[config.mk]
export PLATFORM = ihp-sg13g2
export DESIGN_NAME = csa_resolve_pipe
export DESIGN_NICKNAME = d
export VERILOG_FILES = /design/src/rtl/csa_resolve_pkg.sv /design/src/rtl/csa_resolve_seg.sv /design/src/rtl/csa_resolve_pipe.sv
export SDC_FILE = /design/constraint.sdc
export NUM_CORES = 1
export LEC_CHECK = 0
export ABC_AREA = 1
export BUFFER_PORTS_ARGS = -buffer_cell sg13g2_buf_2
export CAP_MARGIN = 20
export CELL_PAD_IN_SITES_DETAIL_PLACEMENT = 1
export CELL_PAD_IN_SITES_GLOBAL_PLACEMENT = 2
export CORE_MARGIN = 17
export CORE_UTILIZATION = 35
export CTS_CLUSTER_DIAMETER = 40
export DETAILED_ROUTE_END_ITERATION = 7
export PLACE_DENSITY_LB_ADDON = 0.1
export RECOVER_POWER = 100
export SYNTH_ARGS = -nofsm -noshare
export SYNTH_HDL_FRONTEND = slang
export SYNTH_HIERARCHICAL = 1
export SYNTH_SLANG_ARGS = --single-unit
[constraint.sdc]
create_clock -name clk -period 6.5 [get_ports clk]
set_input_delay 0.325 -clock clk [delete_from_list [all_inputs] [get_ports clk]]
set_output_delay 0.325 -clock clk [all_outputs]
set_load 0.01 [all_outputs]
[src/rtl/csa_resolve_pkg.sv]
// Shared sizing helpers and segment type for the carry-save resolve pipeline.
package csa_resolve_pkg;

  localparam int SEG_W_DFLT = 16;

  typedef logic [SEG_W_DFLT-1:0] seg_t;

  // Two extra bits: one for the C<<1 weighting, one for the final carry.
  function automatic int out_w(input int bitlen);
    return bitlen + 2;
  endfunction

  function automatic int num_seg(input int bitlen, input int seg_w);
    return (out_w(bitlen) + seg_w - 1) / seg_w;
  endfunction

endpackage

[src/rtl/csa_resolve_seg.sv]
// One pipeline stage: W-bit add with carry-in, registered sum/carry/valid, 1 clk.
// Holds everything while en is low (global stall).
module csa_resolve_seg #(
  parameter int W = 16
) (
  input  logic         clk,
  input  logic         rst_n,
  input  logic         en,
  input  logic         vld_in,
  input  logic [W-1:0] a,
  input  logic [W-1:0] b,
  input  logic         cin,
  output logic         vld,
  output logic [W-1:0] sum,
  output logic         cout
);

  logic [W:0] total;

  assign total = {1'b0, a} + {1'b0, b} + {{W{1'b0}}, cin};

  always_ff @(posedge clk or negedge rst_n) begin
    if (!rst_n) begin
      vld  <= 1'b0;
      sum  <= '0;
      cout <= 1'b0;
    end else if (en) begin
      vld  <= vld_in;
      sum  <= total[W-1:0];
      cout <= total[W];
    end
  end

endmodule

[src/rtl/csa_resolve_pipe.sv]
// Resolves carry-save (C,S) into S + (C<<1), one segment per stage, NUM_SEG clk latency.
// Global stall on out_valid && !out_ready; optional tag chain under CSA_RESOLVE_TAG_EN.
module csa_resolve_pipe
  import csa_resolve_pkg::*;
#(
  parameter int BITLEN = 34,
  parameter int SEG_W  = 16,
  parameter int TAG_W  = 8
) (
  input  logic                     clk,
  input  logic                     rst_n,
  input  logic                     in_valid,
  output logic                     in_ready,
  input  logic [BITLEN-1:0]        in_c,
  input  logic [BITLEN-1:0]        in_s,
`ifdef CSA_RESOLVE_TAG_EN
  input  logic [TAG_W-1:0]         in_tag,
  output logic [TAG_W-1:0]         out_tag,
`endif
  output logic                     out_valid,
  input  logic                     out_ready,
  output logic [out_w(BITLEN)-1:0] out_sum
);

  localparam int OUT_W   = out_w(BITLEN);
  localparam int NUM_SEG = num_seg(BITLEN, SEG_W);

  logic [1:0]       rst_q;
  logic             sync_n;
  logic             adv;
  logic [OUT_W-1:0] a_ext;
  logic [OUT_W-1:0] b_ext;

  always_ff @(posedge clk or negedge rst_n) begin
    if (!rst_n) rst_q <= 2'b00;
    else        rst_q <= {rst_q[0], 1'b1};
  end
  assign sync_n = rst_q[1];

  assign adv      = !out_valid || out_ready;
  assign in_ready = adv;

  assign a_ext = {2'b00, in_s};
  assign b_ext = {1'b0, in_c, 1'b0};

  for (genvar k = 0; k < NUM_SEG; k++) begin : g_stg
    localparam int LO = k * SEG_W;
    localparam int HI = (LO + SEG_W > OUT_W) ? OUT_W : LO + SEG_W;
    localparam int W  = HI - LO;

    // a_up/b_up: operand bits from LO upward, still unadded at this stage
    logic [OUT_W-LO-1:0] a_up;
    logic [OUT_W-LO-1:0] b_up;
    logic                cin;
    logic                vin;
    logic                vld;
    logic [W-1:0]        sum;
    logic                co;
    logic [HI-1:0]       res;

    if (k == 0) begin : g_first
      assign a_up = a_ext;
      assign b_up = b_ext;
      assign cin  = 1'b0;
      assign vin  = in_valid & in_ready;
      assign res  = sum;
    end else begin : g_next
      logic [LO-1:0] dsk;

      assign a_up = g_stg[k-1].g_skew.a_skw;
      assign b_up = g_stg[k-1].g_skew.b_skw;
      assign cin  = g_stg[k-1].co;
      assign vin  = g_stg[k-1].vld;

      always_ff @(posedge clk or negedge sync_n) begin
        if (!sync_n)  dsk <= '0;
        else if (adv) dsk <= g_stg[k-1].res;
      end
      assign res = {sum, dsk};
    end

    csa_resolve_seg #(.W(W)) u_seg (
      .clk    (clk),
      .rst_n  (sync_n),
      .en     (adv),
      .vld_in (vin),
      .a      (a_up[W-1:0]),
      .b      (b_up[W-1:0]),
      .cin    (cin),
      .vld    (vld),
      .sum    (sum),
      .cout   (co)
    );

    if (k < NUM_SEG - 1) begin : g_skew
      logic [OUT_W-HI-1:0] a_skw;
      logic [OUT_W-HI-1:0] b_skw;

      always_ff @(posedge clk or negedge sync_n) begin
        if (!sync_n) begin
          a_skw <= '0;
          b_skw <= '0;
        end else if (adv) begin
          a_skw <= a_up[OUT_W-LO-1:W];
          b_skw <= b_up[OUT_W-LO-1:W];
        end
      end
    end else begin : g_top
      // Top segment cannot carry out: OUT_W already covers the full sum range.
      logic co_unused;
      assign co_unused = co;
    end
  end

  assign out_valid = g_stg[NUM_SEG-1].vld;
  assign out_sum   = g_stg[NUM_SEG-1].res;

`ifdef CSA_RESOLVE_TAG_EN
  logic [TAG_W-1:0] tag_q [NUM_SEG];

  always_ff @(posedge clk or negedge sync_n) begin
    if (!sync_n) begin
      for (int i = 0; i < NUM_SEG; i++) tag_q[i] <= '0;
    end else if (adv) begin
      tag_q[0] <= in_tag;
      for (int i = 1; i < NUM_SEG; i++) tag_q[i] <= tag_q[i-1];
    end
  end
  assign out_tag = tag_q[NUM_SEG-1];
`else
  localparam int TAG_W_UNUSED = TAG_W;
`endif

endmodule

After elaboration in Yosys (flattened, before gate mapping):

Cells that the tools add are included.

* reductions and logical operators: 2
* bitwise gates (word level): 1
* $add $sub $neg: 5

Operator list (count)
* adder 16 x 16 -> 17 bit: 2
* adder 17 x 1 -> 17 bit: 1
* adder 2 x 3 -> 4 bit: 1
* adder 4 x 1 -> 4 bit: 1
* AND 1 bit: 1
* logical NOT 1 bit: 1
* logical OR 1 bit: 1

* input bits: 72
* flip-flop bits (word level): 133

Logic depth before layout (Yosys ltp):

Gate-level depths: netlist of the first run.

* depth in word-level cells: 3
* gate-level depth with buffers: 22

By module:

The synthesis of the first run kept the hierarchy.

By module, submodules not included
* csa_resolve_pipe: area each 7511.6 um2, instances 1, cells each 396
* csa_resolve_seg (g_stg[0].u_seg ...): area each 2278.9 um2, instances 2, cells each 173
* csa_resolve_seg (g_stg[2].u_seg): area each 635.0 um2, instances 1, cells each 41

Least setup slack after synthesis of the first run:

No wires, ideal clock.

* path type: in2reg
* start point: input port in_c[1]
* end point: register g_stg[0].u_seg.cout
* cell stages on the path: 19
* arrival time: 1.353 ns
* library setup time: 0.117 ns
* required time: 6.383 ns
* setup slack: 5.030 ns
* cell sequence: xor2_1 nand2_2 nand2_2 nand2_2 nand2_2 nand3_1 nand2_2 nand2_2 nand2_2 nand2_2 nand2_2 nand2_2 nand2_2 nand2_2 nand3_1 nand2_2 nand2_1 nand3_1 nand2_1

* longest elaborated chain between the ends: 1

Ends and longest elaborated chain
* start, declared: RTL line csa_resolve_pipe.sv:14 `input logic [BITLEN-1:0] in_c,`
* adder 16 x 16 -> 17 bit: RTL line csa_resolve_seg.sv:20 `assign total = {1'b0, a} + {1'b0, b} + {{W{1'b0}}, cin};`
* end signal, assigned: RTL line csa_resolve_seg.sv:30 `cout <= total[W];`
* end, declared: RTL line csa_resolve_seg.sv:15 `output logic cout`

Every way passes these cells.
A chain may end at the register's enable or synchronous reset.

Worst setup path after layout of the first run:

* start point: register g_stg[0].g_skew.a_skw[0]
* end point: register g_stg[1].u_seg.sum[15]

* longest elaborated chain between the ends: 2

Ends and longest elaborated chain
* start, declared: RTL line csa_resolve_pipe.sv:96 `logic [OUT_W-HI-1:0] a_skw;`
* start signal, assigned: RTL line csa_resolve_pipe.sv:104 `a_skw <= a_up[OUT_W-LO-1:W];`
* adder 16 x 16 -> 17 bit: RTL line csa_resolve_seg.sv:20
* adder 17 x 1 -> 17 bit: RTL line csa_resolve_seg.sv:20
* end signal, assigned: RTL line csa_resolve_seg.sv:29 `sum <= total[W-1:0];`
* end, declared: RTL line csa_resolve_seg.sv:14 `output logic [W-1:0] sum,`

Every way passes these cells.

==> results of run 1 <==
[where the power goes]
part / switching, uW / total, uW / internal [uW]
Combinational: 403 / 687 / 284
Sequential: 134 / 1700 / 1560
Clock: 301 / 1030 / 730
[worst paths after layout]
| path | start | end | slack, ns | cells after the start |
|---|---|---|---|---|
| max | g_stg[0].g_skew.a_skw[0]$_DFFE_PN0P_ | g_stg[1].u_seg/sum[15]$_DFFE_PN0P_ | 4.57 | 22 |
| min | in_c[30] | g_stg[0].g_skew.b_skw[15]$_DFFE_PN0P_ | 0.12 | 3 |
| max reg2reg | g_stg[0].g_skew.a_skw[0]$_DFFE_PN0P_ | g_stg[1].u_seg/sum[15]$_DFFE_PN0P_ | 4.57 | 22 |
| min reg2reg | rst_q[0]$_DFF_PN0_ | rst_q[1]$_DFF_PN0_ | 0.19 | 0 |
| max in group asynchronous | rst_q[1]$_DFF_PN0_ | g_stg[2].g_next.dsk[3]$_DFFE_PN0P_ | 4.93 | 5 |
| min in group asynchronous | rst_n | rst_q[1]$_DFF_PN0_ | 0.16 | 1 |
[flip-flops by register name, summed over array words and instances, names as in the netlist]
register            flops
rst_q                   2
g_stg.u_seg/cout        2
g_stg.u_seg/sum        36
g_stg.g_skew.b_skw     22
g_stg.g_next.dsk       48
g_stg.g_skew.a_skw     20
g_stg.u_seg/vld         3
[layout by cell type, fill, tap and decap left out]
cell      count
tiehi         1
o21ai_1      11
nor2_1       50
or2_2         2
xor2_1       23
nor2_2        2
a21oi_1      43
inv_2         4
tielo         8
nor2b_1       4
nand2_2      44
buf_1       111
mux2_1        3
dfrbpq_1    133
inv_1        37
buf_2        70
nand2_1     245
nand2b_1      5
and2_1        1
buf_16       16
nand3_1     104
xnor2_1      19
buf_8        33
or2_1        14
[worst max-delay path, delay by kind of cell, from the launching register on]
kind / cells / cell delay (ns)
compound gates: 1 / 0.11
simple gates: 21 / 1.50
flops: 1 / 0.19
[layer usage]
metal | wire length, um | vias up | track usage (%) | share of wire [%]
Metal5 | 0 | - | 0 | 0
Metal4 | 73 | 0 | 0 | 0.30
Metal3 | 11500 | 8 | 11.4 | 47
Metal2 | 12700 | 2457 | 15.2 | 52
Metal1 | - | 2980 | - | -
[through the flow]
stage	worst slack [ns]	power (uW)	util [%]	area, um^2	hold slack [ns]
after detailed placement	4.66	2480	38.5	13500	0.190
after global routing	4.27	3610	42.0	14700	0.106
after CTS	4.78	3520	42.9	15100	0.0972
final	4.57	3420	42.0	14700	0.123
after floorplan	3.91	2260	-	12700	0.184
after global placement	4.75	2450	38.5	13500	0.188
[area by class of cell]
cell class                      count  area, um^2  share of cell area (%)
Clock inverter                      5        27.2                   0.185
Sequential cell                   133        6520                    44.2
Clock buffer                       49        1500                    10.2
Timing Repair Buffer              181        1440                    9.78
Inverter                           36         203                    1.38
Tie cell                            9        65.3                   0.443
Multi-Input combinational cell    570        4980                    33.8
==> reports/results.tsv, run 1 <==
stage	metric	value	unit
final_layout	syn2layout_area_growth	16.7	%
routing	via_count	5445	
timing	drv_fanout	1	
clocking	cts_buffers	49	
grt	grt_first_pass_wirelength	39.4	mm
floorplanning	nWellTaps	0	
synth	yosysWarnings	6	
clocking	cts_tree	built	
floorplanning	die_y	224	um
timing	slew_headroom	90.0	%
routing	drc	0	
setup_path	slowest_delay	0.19	ns
setup_path	worstPathRequired	6.74	ns
grt	grt_max_degree	17	
job	drv_cap	0	
routing	drt_iter0_markers	163	
setup_path	path_max_fanout	3	
timing	fin_crit	1.93	ns
placed_design	gp_congestion	0.506	
timing	fmax	519	MHz
clocking	clockBufferDepth	3	
clocking	htreeDepth	5	
placed_design	dp_hpwl	19.2	mm
setup_path	cp-end-kind	flop	
grt	grtUsageTotal	6.56	%
clocking	post_cts_resized	0	
routing	firstDrtPassIters	4	
placed_design	portBuffers	109	
routing	routed_wl	24.3	mm
timing	fin_setup_tns	0	ns
pwr	ir_worst_vdd	2500	uV
setup_path	crit_slowest_cell	dfrbpq_1	
outcome	run_status	complete, but fails checks	
synth	avgSynthCellArea	16.2	um^2
pwr	powerDensity	232	nW/um^2
setup_path	path_cells	nor2_1 > o21ai_1 > nand2_1 > nand2_1 > nand2_2 > nand2_1 > nand2_1 > nand2_2 > nand3_1 > nand2_1 > nand2_1 > nand2_1 > nand2_2 > nand2_1 > nand2_2 > nand2_1 > nand2_1 > nand3_1 > nand2_1 > nand2_1 > nand3_1 > nand2_1	
grt	gr-total-overflow	0	
setup_path	worstPathArrival	2.17	ns
clocking	cts_setup_buffers	0	
synth	synth_area	12600	um^2
grt	grt_pass1_vias	6285	
clocking	clkSinkCount	133	
pwr	power_leakage	1.29	uW
setup_path	crit_type	flop to flop	
placed_design	dpl.cell_count	929	
worst_hold_path	hold_class	input pin to flop	
clocking	cts_hold_buf	0	
floorplanning	initial_utilization	36.0	%
floorplanning	core-area	35100	um^2
routing	ant_nets	0	
final_layout	fin_cells	983	
final_layout	drive_gt1_share	17.4	%
timing	period_share	29.7	%
timing	worst_clock_skew	0.00603	ns
timing	setup_violations	0	
timing	hold_viol_final	0	
setup_path	start_kind	flop	
final_layout	fin_nets	1052	
grt	antenna_found_initial	0	
final_layout	fillCellCount	2454	
outcome	violations	max-fanout violations	
clocking	clkSlewWorstSetupHoldPaths	0.03	ns
clocking	clkLatencyLatePin	0.36	ns
floorplanning	row_count	49	
timing	tightest_slew	0.250	ns
setup_path	cpMostUsedCell	nand2_1	
synth	syn_inst	779	
floorplanning	io_pins	110	
routing	wl_per_cell	24.7	um
floorplanning	dieArea	50200	um^2
timing	rsz0062_at_grt	false	
clocking	clockRootBuffer	buf_8	
timing	drv_slew	0	
floorplanning	die_w	224	um
final_layout	diodes	0	
routing	vias_per_cell	5.54	
(Power assumes the default switching activity.)
==> run 2, diff against run 1 <==
==> constraint.sdc (replaced) <==
create_clock -name clk -period 1.8 [get_ports clk]
set_input_delay 0.09 -clock clk [delete_from_list [all_inputs] [get_ports clk]]
set_output_delay 0.09 -clock clk [all_outputs]
set_load 0.01 [all_outputs]
==> reports/results.tsv, run 2 (same netlist as run 1, synthesis figures left out) <==
stage	metric	value	unit	change
grt	antenna_found_initial	0		unchanged
setup_path	cpMostUsedCell	nand2_2		was nand2_1
grt	grt_max_degree	17		unchanged
floorplanning	io_pins	110		unchanged
pwr	ir_worst_vdd	9990	uV	was 2500 uV
clocking	clkLatencyLatePin	0.37	ns	was 0.36 ns
final_layout	largest_reg_flops	48		unchanged
clocking	clockRootBuffer	buf_8		unchanged
clocking	cts_tree	built		unchanged
timing	hold_viol_final	0		unchanged
outcome	violations	max-fanout violations		unchanged
floorplanning	dieArea	50200	um^2	unchanged
final_layout	fillCellCount	2450		was 2454
grt	grtUsageTotal	6.63	%	was 6.56%
clocking	cts_buffers	49		unchanged
routing	firstDrtPassIters	4		unchanged
final_layout	syn2layout_area_growth	24.9	%	was 16.7%
clocking	clkSlewWorstSetupHoldPaths	0.03	ns	about the same
timing	rsz0062_at_grt	true		was false
floorplanning	core-area	35100	um^2	unchanged
timing	period_share	91.5	%	was 29.7%
clocking	clockBufferDepth	3		unchanged
setup_path	crit_type	flop to flop		unchanged
setup_path	path_max_fanout	3		unchanged
setup_path	cp-end-kind	flop		unchanged
floorplanning	initial_utilization	36.0	%	unchanged
clocking	clkSinkCount	133		unchanged
routing	via_count	5683		was 5445
final_layout	layout_common_cells	nand2_1 (208), buf_1 (140), dfrbpq_1 (130)		was nand2_1 (245), dfrbpq_1 (133), buf_1 (111)
grt	gr-total-overflow	0		unchanged
setup_path	path_cells	nor2_2 > o21ai_1 > nand2_1 > nand2_2 > nand2_2 > nand2_2 > nand2_2 > nand2_2 > nand3_1 > nand2_2 > nand2_2 > nand2_2 > nand2_2 > nand2_2 > nand2_2 > nand2_2 > nand2_2 > nand3_1 > nand2_2 > nand2_1 > nand3_1 > nand2_1		was nor2_1 > o21ai_1 > nand2_1 > nand2_1 > nand2_2 > nand2_1 > nand2_1 > nand2_2 > nand3_1 > nand2_1 > nand2_1 > nand2_1 > nand2_2 > nand2_1 > nand2_2 > nand2_1 > nand2_1 > nand3_1 > nand2_1 > nand2_1 > nand3_1 > nand2_1
setup_path	worstPathArrival	1.89	ns	was 2.17 ns
pwr	total_power	12500	uW	was 3420 uW
grt	grt_first_pass_wirelength	39.8	mm	was 39.4 mm
floorplanning	die_y	224	um	unchanged
timing	fin_crit	1.65	ns	was 1.93 ns
pwr	powerDensity	795	nW/um^2	was 232 nW/um^2
final_layout	fin_nets	1123		was 1052
timing	drv_fanout	1		unchanged
final_layout	diodes	0		unchanged
final_layout	seq_area	6520	um^2	about the same
placed_design	gp_congestion	0.519		was 0.506
routing	drc	0		unchanged
clocking	htreeDepth	5		unchanged
routing	vias_per_cell	5.39		was 5.54
pwr	power_leakage	1.22	uW	was 1.29 uW
setup_path	crit_slowest_cell	dfrbpq_2		was dfrbpq_1
routing	wl_per_cell	23.4	um	was 24.7 um
placed_design	dp_slack	0.0760	ns	was 4.66 ns
final_layout	regMostFlops	g_stg.g_next.dsk		unchanged
timing	worst_clock_skew	0.00495	ns	was 0.00603 ns
timing	tightest_slew	0.279	ns	was 0.250 ns
worst_hold_path	hold_class	input pin to flop		unchanged
timing	slew_headroom	88.9	%	was 90.0%
timing	fin_ws	0.153	ns	was 4.57 ns
timing	fmax	607	MHz	was 519 MHz
routing	ant_nets	0		unchanged
floorplanning	row_count	49		unchanged
setup_path	worstPathRequired	2.04	ns	was 6.74 ns
setup_path	start_kind	flop		unchanged
final_layout	drive_gt1_share	20.2	%	was 17.4%
final_layout	final_common_cell	nand2_1		unchanged
placed_design	dp_hpwl	19.3	mm	was 19.2 mm
grt	grt_pass1_vias	6435		was 6285
setup_path	slowest_delay	0.19	ns	about the same
timing	drv_slew	0		unchanged
placed_design	portBuffers	109		unchanged
final_layout	multiInputGateArea	5120	um^2	was 4980 um^2
outcome	run_status	complete, but fails checks		unchanged
job	drv_cap	0		unchanged
routing	routed_wl	24.7	mm	was 24.3 mm
floorplanning	nWellTaps	0		unchanged
routing	drt_iter0_markers	118		was 163
floorplanning	die_w	224	um	unchanged
final_layout	top_regs	g_stg.g_next.dsk x48, g_stg.u_seg/sum x36, g_stg.g_skew.b_skw x22		unchanged
timing	setup_violations	0		unchanged
## run 2: cell count changes in the layout (fill, tap and decap cells not counted)
cell	delta
inv_1	+1
buf_2	+2
dfrbpq_2	+3
inv_2	-1
nor2_2	+1
dlygate4sd3_1	+41
nor2_1	-1
dfrbpq_1	-3
nand2_2	+37
buf_1	+29
nand2_1	-37
## run 2: report_power, final
group          internal, uW  switching [uW]
registers              5640             477
logic                  1170            1540
clock network          2640            1070
## run 2: through the flow
stage	hold slack [ns]	setup TNS [ns]	instances	cell area (um^2)	util, %
after floorplan	0.181	0	786	12700	-
after global placement	0.186	0	947	13700	38.9
after detailed placement	0.187	0	947	13700	38.9
after CTS	0.00555	0	1043	15900	45.2
after global routing	0.00940	-0.0985	1055	15800	44.9
final	0.0265	0	1055	15800	44.9
## run 2: critical path, delay by kind of cell, from the launching register on
kind / cells / cell delay [ns]
AO/OA/AOI/OAI: 1 / 0.14
AND/OR/NAND/NOR: 21 / 1.17
flip-flops: 1 / 0.19
## run 2: area by class of cell
cell class              count  area share [%]
flip-flops and latches    133            41.3
multi-input cells         570            32.4
repair buffers            252            14.8
clock inverters             5           0.173
tie cells                   9           0.414
inverters                  36            1.28
clock buffers              50            9.58
## run 2: final timing paths
| path | start | end | slack, ns | cells after the start |
|---|---|---|---|---|
| hold reg to reg | rst_q[0]$_DFF_PN0_ | rst_q[1]$_DFF_PN0_ | 0.20 | 0 |
| hold / removal | in_c[14] | g_stg[0].u_seg/cout$_DFFE_PN0P_ | 0.03 | 5 |
| max in group asynchronous | rst_q[1]$_DFF_PN0_ | g_stg[0].g_skew.a_skw[14]$_DFFE_PN0P_ | 0.61 | 3 |
| setup / recovery | g_stg[0].g_skew.b_skw[0]$_DFFE_PN0P_ | g_stg[1].u_seg/sum[15]$_DFFE_PN0P_ | 0.15 | 22 |
| min in group asynchronous | rst_n | rst_q[0]$_DFF_PN0_ | 0.28 | 2 |
| setup reg to reg | g_stg[0].g_skew.b_skw[0]$_DFFE_PN0P_ | g_stg[1].u_seg/sum[15]$_DFFE_PN0P_ | 0.15 | 22 |
## run 2: what timing repair did
item,CTS,global route
resized for setup,0,3
endpoints found under the hold margin,45,0
hold buffers,41,0
setup endpoints to repair,0,4
setup buffers,0,12
## run 2: routing by layer
metal	global-route usage, %	wire [um]	up-vias
Metal1	-	-	3131
Metal3	11.5	11500	8
Metal4	0	47	0
Metal5	0	0	-
Metal2	15.4	13100	2544
==> run 3, diff against run 2 <==
==> constraint.sdc (replaced) <==
create_clock -name clk -period 1.65 [get_ports clk]
set_input_delay 0.0825 -clock clk [delete_from_list [all_inputs] [get_ports clk]]
set_output_delay 0.0825 -clock clk [all_outputs]
set_load 0.01 [all_outputs]
==> reports/results.tsv, run 3 (same netlist as run 1, synthesis figures left out) <==
stage	metric	value	unit	change
timing	setup_violations	0		unchanged
placed_design	dp_hpwl	19.3	mm	about the same
floorplanning	nWellTaps	0		unchanged
final_layout	top_regs	g_stg.g_next.dsk x48, g_stg.u_seg/sum x36, g_stg.g_skew.b_skw x22		unchanged
floorplanning	core-area	35100	um^2	unchanged
final_layout	stdcell_area	15900	um^2	was 15800 um^2
outcome	violations	max-fanout violations		unchanged
floorplanning	initial_utilization	36.0	%	unchanged
routing	metal3_length	11.8	mm	was 11.5 mm
final_layout	diodes	0		unchanged
placed_design	gp_congestion	0.512		was 0.519
grt	grt_first_pass_wirelength	41.4	mm	was 39.8 mm
setup_path	worstPathRequired	1.89	ns	was 2.04 ns
floorplanning	die_w	224	um	unchanged
timing	rsz0062_at_grt	true		unchanged
clocking	htreeDepth	5		unchanged
routing	firstDrtPassIters	4		unchanged
worst_hold_path	hold_class	input pin to flop		unchanged
routing	routed_wl	25.6	mm	was 24.7 mm
grt	antenna_found_initial	0		unchanged
floorplanning	dieArea	50200	um^2	unchanged
timing	period_share	99.8	%	was 91.5%
grt	grt_pass1_vias	6578		was 6435
final_layout	fillCellCount	2440		was 2450
floorplanning	die_y	224	um	unchanged
job	drv_cap	0		unchanged
setup_path	path_max_fanout	3		unchanged
final_layout	drive_gt1_share	18.5	%	was 20.2%
timing	fin_ws	0.00319	ns	was 0.153 ns
clocking	clkLatencyLatePin	0.37	ns	about the same
outcome	run_status	complete, but fails checks		unchanged
timing	fin_setup_tns	0	ns	unchanged
pwr	power_leakage	1.22	uW	about the same
final_layout	syn2layout_area_growth	25.8	%	was 24.9%
floorplanning	io_pins	110		unchanged
routing	route.metal4.wl	133	um	was 47 um
final_layout	largest_reg_flops	48		unchanged
setup_path	crit_type	flop to flop		unchanged
routing	wl_per_cell	23.7	um	was 23.4 um
timing	drv_fanout	1		unchanged
timing	tightest_slew	0.268	ns	was 0.279 ns
final_layout	fin_nets	1147		was 1123
clocking	clkSlewWorstSetupHoldPaths	0.02	ns	was 0.03 ns
timing	fmax	607	MHz	about the same
placed_design	dp_slack	-0.0223	ns	was 0.0760 ns
clocking	clkSinkCount	133		unchanged
placed_design	place_area	13700	um^2	about the same
pwr	ir_worst_vdd	14700	uV	was 9990 uV
routing	via_count	5871		was 5683
clocking	clockRootBuffer	buf_8		unchanged
routing	ant_nets	0		unchanged
routing	drt_iter0_markers	214		was 118
grt	gr-total-overflow	0		unchanged
timing	fin_crit	1.65	ns	about the same
final_layout	final_common_cell	nand2_1		unchanged
final_layout	regMostFlops	g_stg.g_next.dsk		unchanged
grt	grt_max_degree	17		unchanged
timing	hold_viol_final	0		unchanged
setup_path	cp-end-kind	flop		unchanged
grt	grtUsageTotal	6.94	%	was 6.63%
setup_path	worstPathArrival	1.89	ns	about the same
timing	worst_clock_skew	0.00645	ns	was 0.00495 ns
routing	vias_per_cell	5.44		was 5.39
routing	drc	0		unchanged
clocking	cts_tree	built		unchanged
pwr	powerDensity	872	nW/um^2	was 795 nW/um^2
timing	slew_headroom	89.3	%	was 88.9%
placed_design	portBuffers	109		unchanged
clocking	clockBufferDepth	3		unchanged
timing	drv_slew	0		unchanged
timing	whs	0.0246	ns	was 0.0265 ns
final_layout	layout_common_cells	nand2_1 (226), buf_1 (159), dfrbpq_1 (131)		was nand2_1 (208), buf_1 (140), dfrbpq_1 (130)
clocking	cts_buffers	49		unchanged
floorplanning	row_count	49		unchanged
setup_path	start_kind	flop		unchanged
routing	routedLengthmetal2	13.7	mm	was 13.1 mm
==> run 3: where the power goes <==
group	switching (uW)	internal (uW)
combinational	1750	1360
clock	1180	2880
sequential	510	6150
==> run 3: area by class of cell <==
class	count	area (um^2)	share of cell area, %
clock buffer	50	1510	9.52
tie	9	65.3	0.411
timing repair buffer	276	2510	15.8
inverter	36	201	1.27
multi-input combinational	570	5050	31.8
sequential	133	6520	41.0
clock inverter	5	27.2	0.171
==> run 3: timing repair <==
item | CTS | global route
setup buffers | 38 | 6
pin swaps | 5 | 11
resized for setup | 2 | 5
hold endpoints to repair | 41 | 0
hold buffers | 40 | 0
endpoints found under the setup margin | 4 | 10
==> run 3: metal layers <==
metal / GRT usage [%] / share of wire [%] / up-vias
Metal4: 0 / 0.52 / 2
Metal2: 16.7 / 53 / 2656
Metal5: 0 / 0.016 / -
Metal1: - / - / 3180
Metal3: 11.6 / 46 / 33
==> run 3: metrics by stage <==
step	util, %	std cells	total power, uW
floorplan	-	786	8880
global placement	39.0	947	9690
detailed placement	39.0	947	9800
CTS	46.0	1079	14200
global route	45.2	1079	14600
finish	45.2	1079	13900
==> run 3: final timing paths <==
kind	startpoint	end	slack (ns)	cells after the start
worst min register to register	rst_q[0]$_DFF_PN0_	rst_q[1]$_DFF_PN0_	0.20	0
worst max register to register	g_stg[0].g_skew.a_skw[1]$_DFFE_PN0P_	g_stg[1].u_seg/sum[9]$_DFFE_PN0P_	0.003	17
worst max-delay path	g_stg[0].g_skew.a_skw[1]$_DFFE_PN0P_	g_stg[1].u_seg/sum[9]$_DFFE_PN0P_	0.003	17
min in group asynchronous	rst_n	rst_q[0]$_DFF_PN0_	0.27	2
max in group asynchronous	rst_q[1]$_DFF_PN0_	g_stg[1].u_seg/sum[11]$_DFFE_PN0P_	0.57	2
worst min-delay path	in_s[15]	g_stg[0].u_seg/cout$_DFFE_PN0P_	0.02	5
==> run 3: critical path, stage by stage (launching register included) <==
cell and delay (ns):
dfrbpq_1 0.20, xor2_1 0.19, nand2_2 0.10, nand2_2 0.05, nand2_2 0.05, nand2_2 0.04, nand2_2 0.06, nand2_2 0.04
nand3_1 0.11, nand2_2 0.07, buf_1 0.07, buf_2 0.07, o21ai_1 0.08, nand2b_1 0.09, nand3_1 0.05, o21ai_1 0.07
xnor2_1 0.11, a21oi_1 0.06
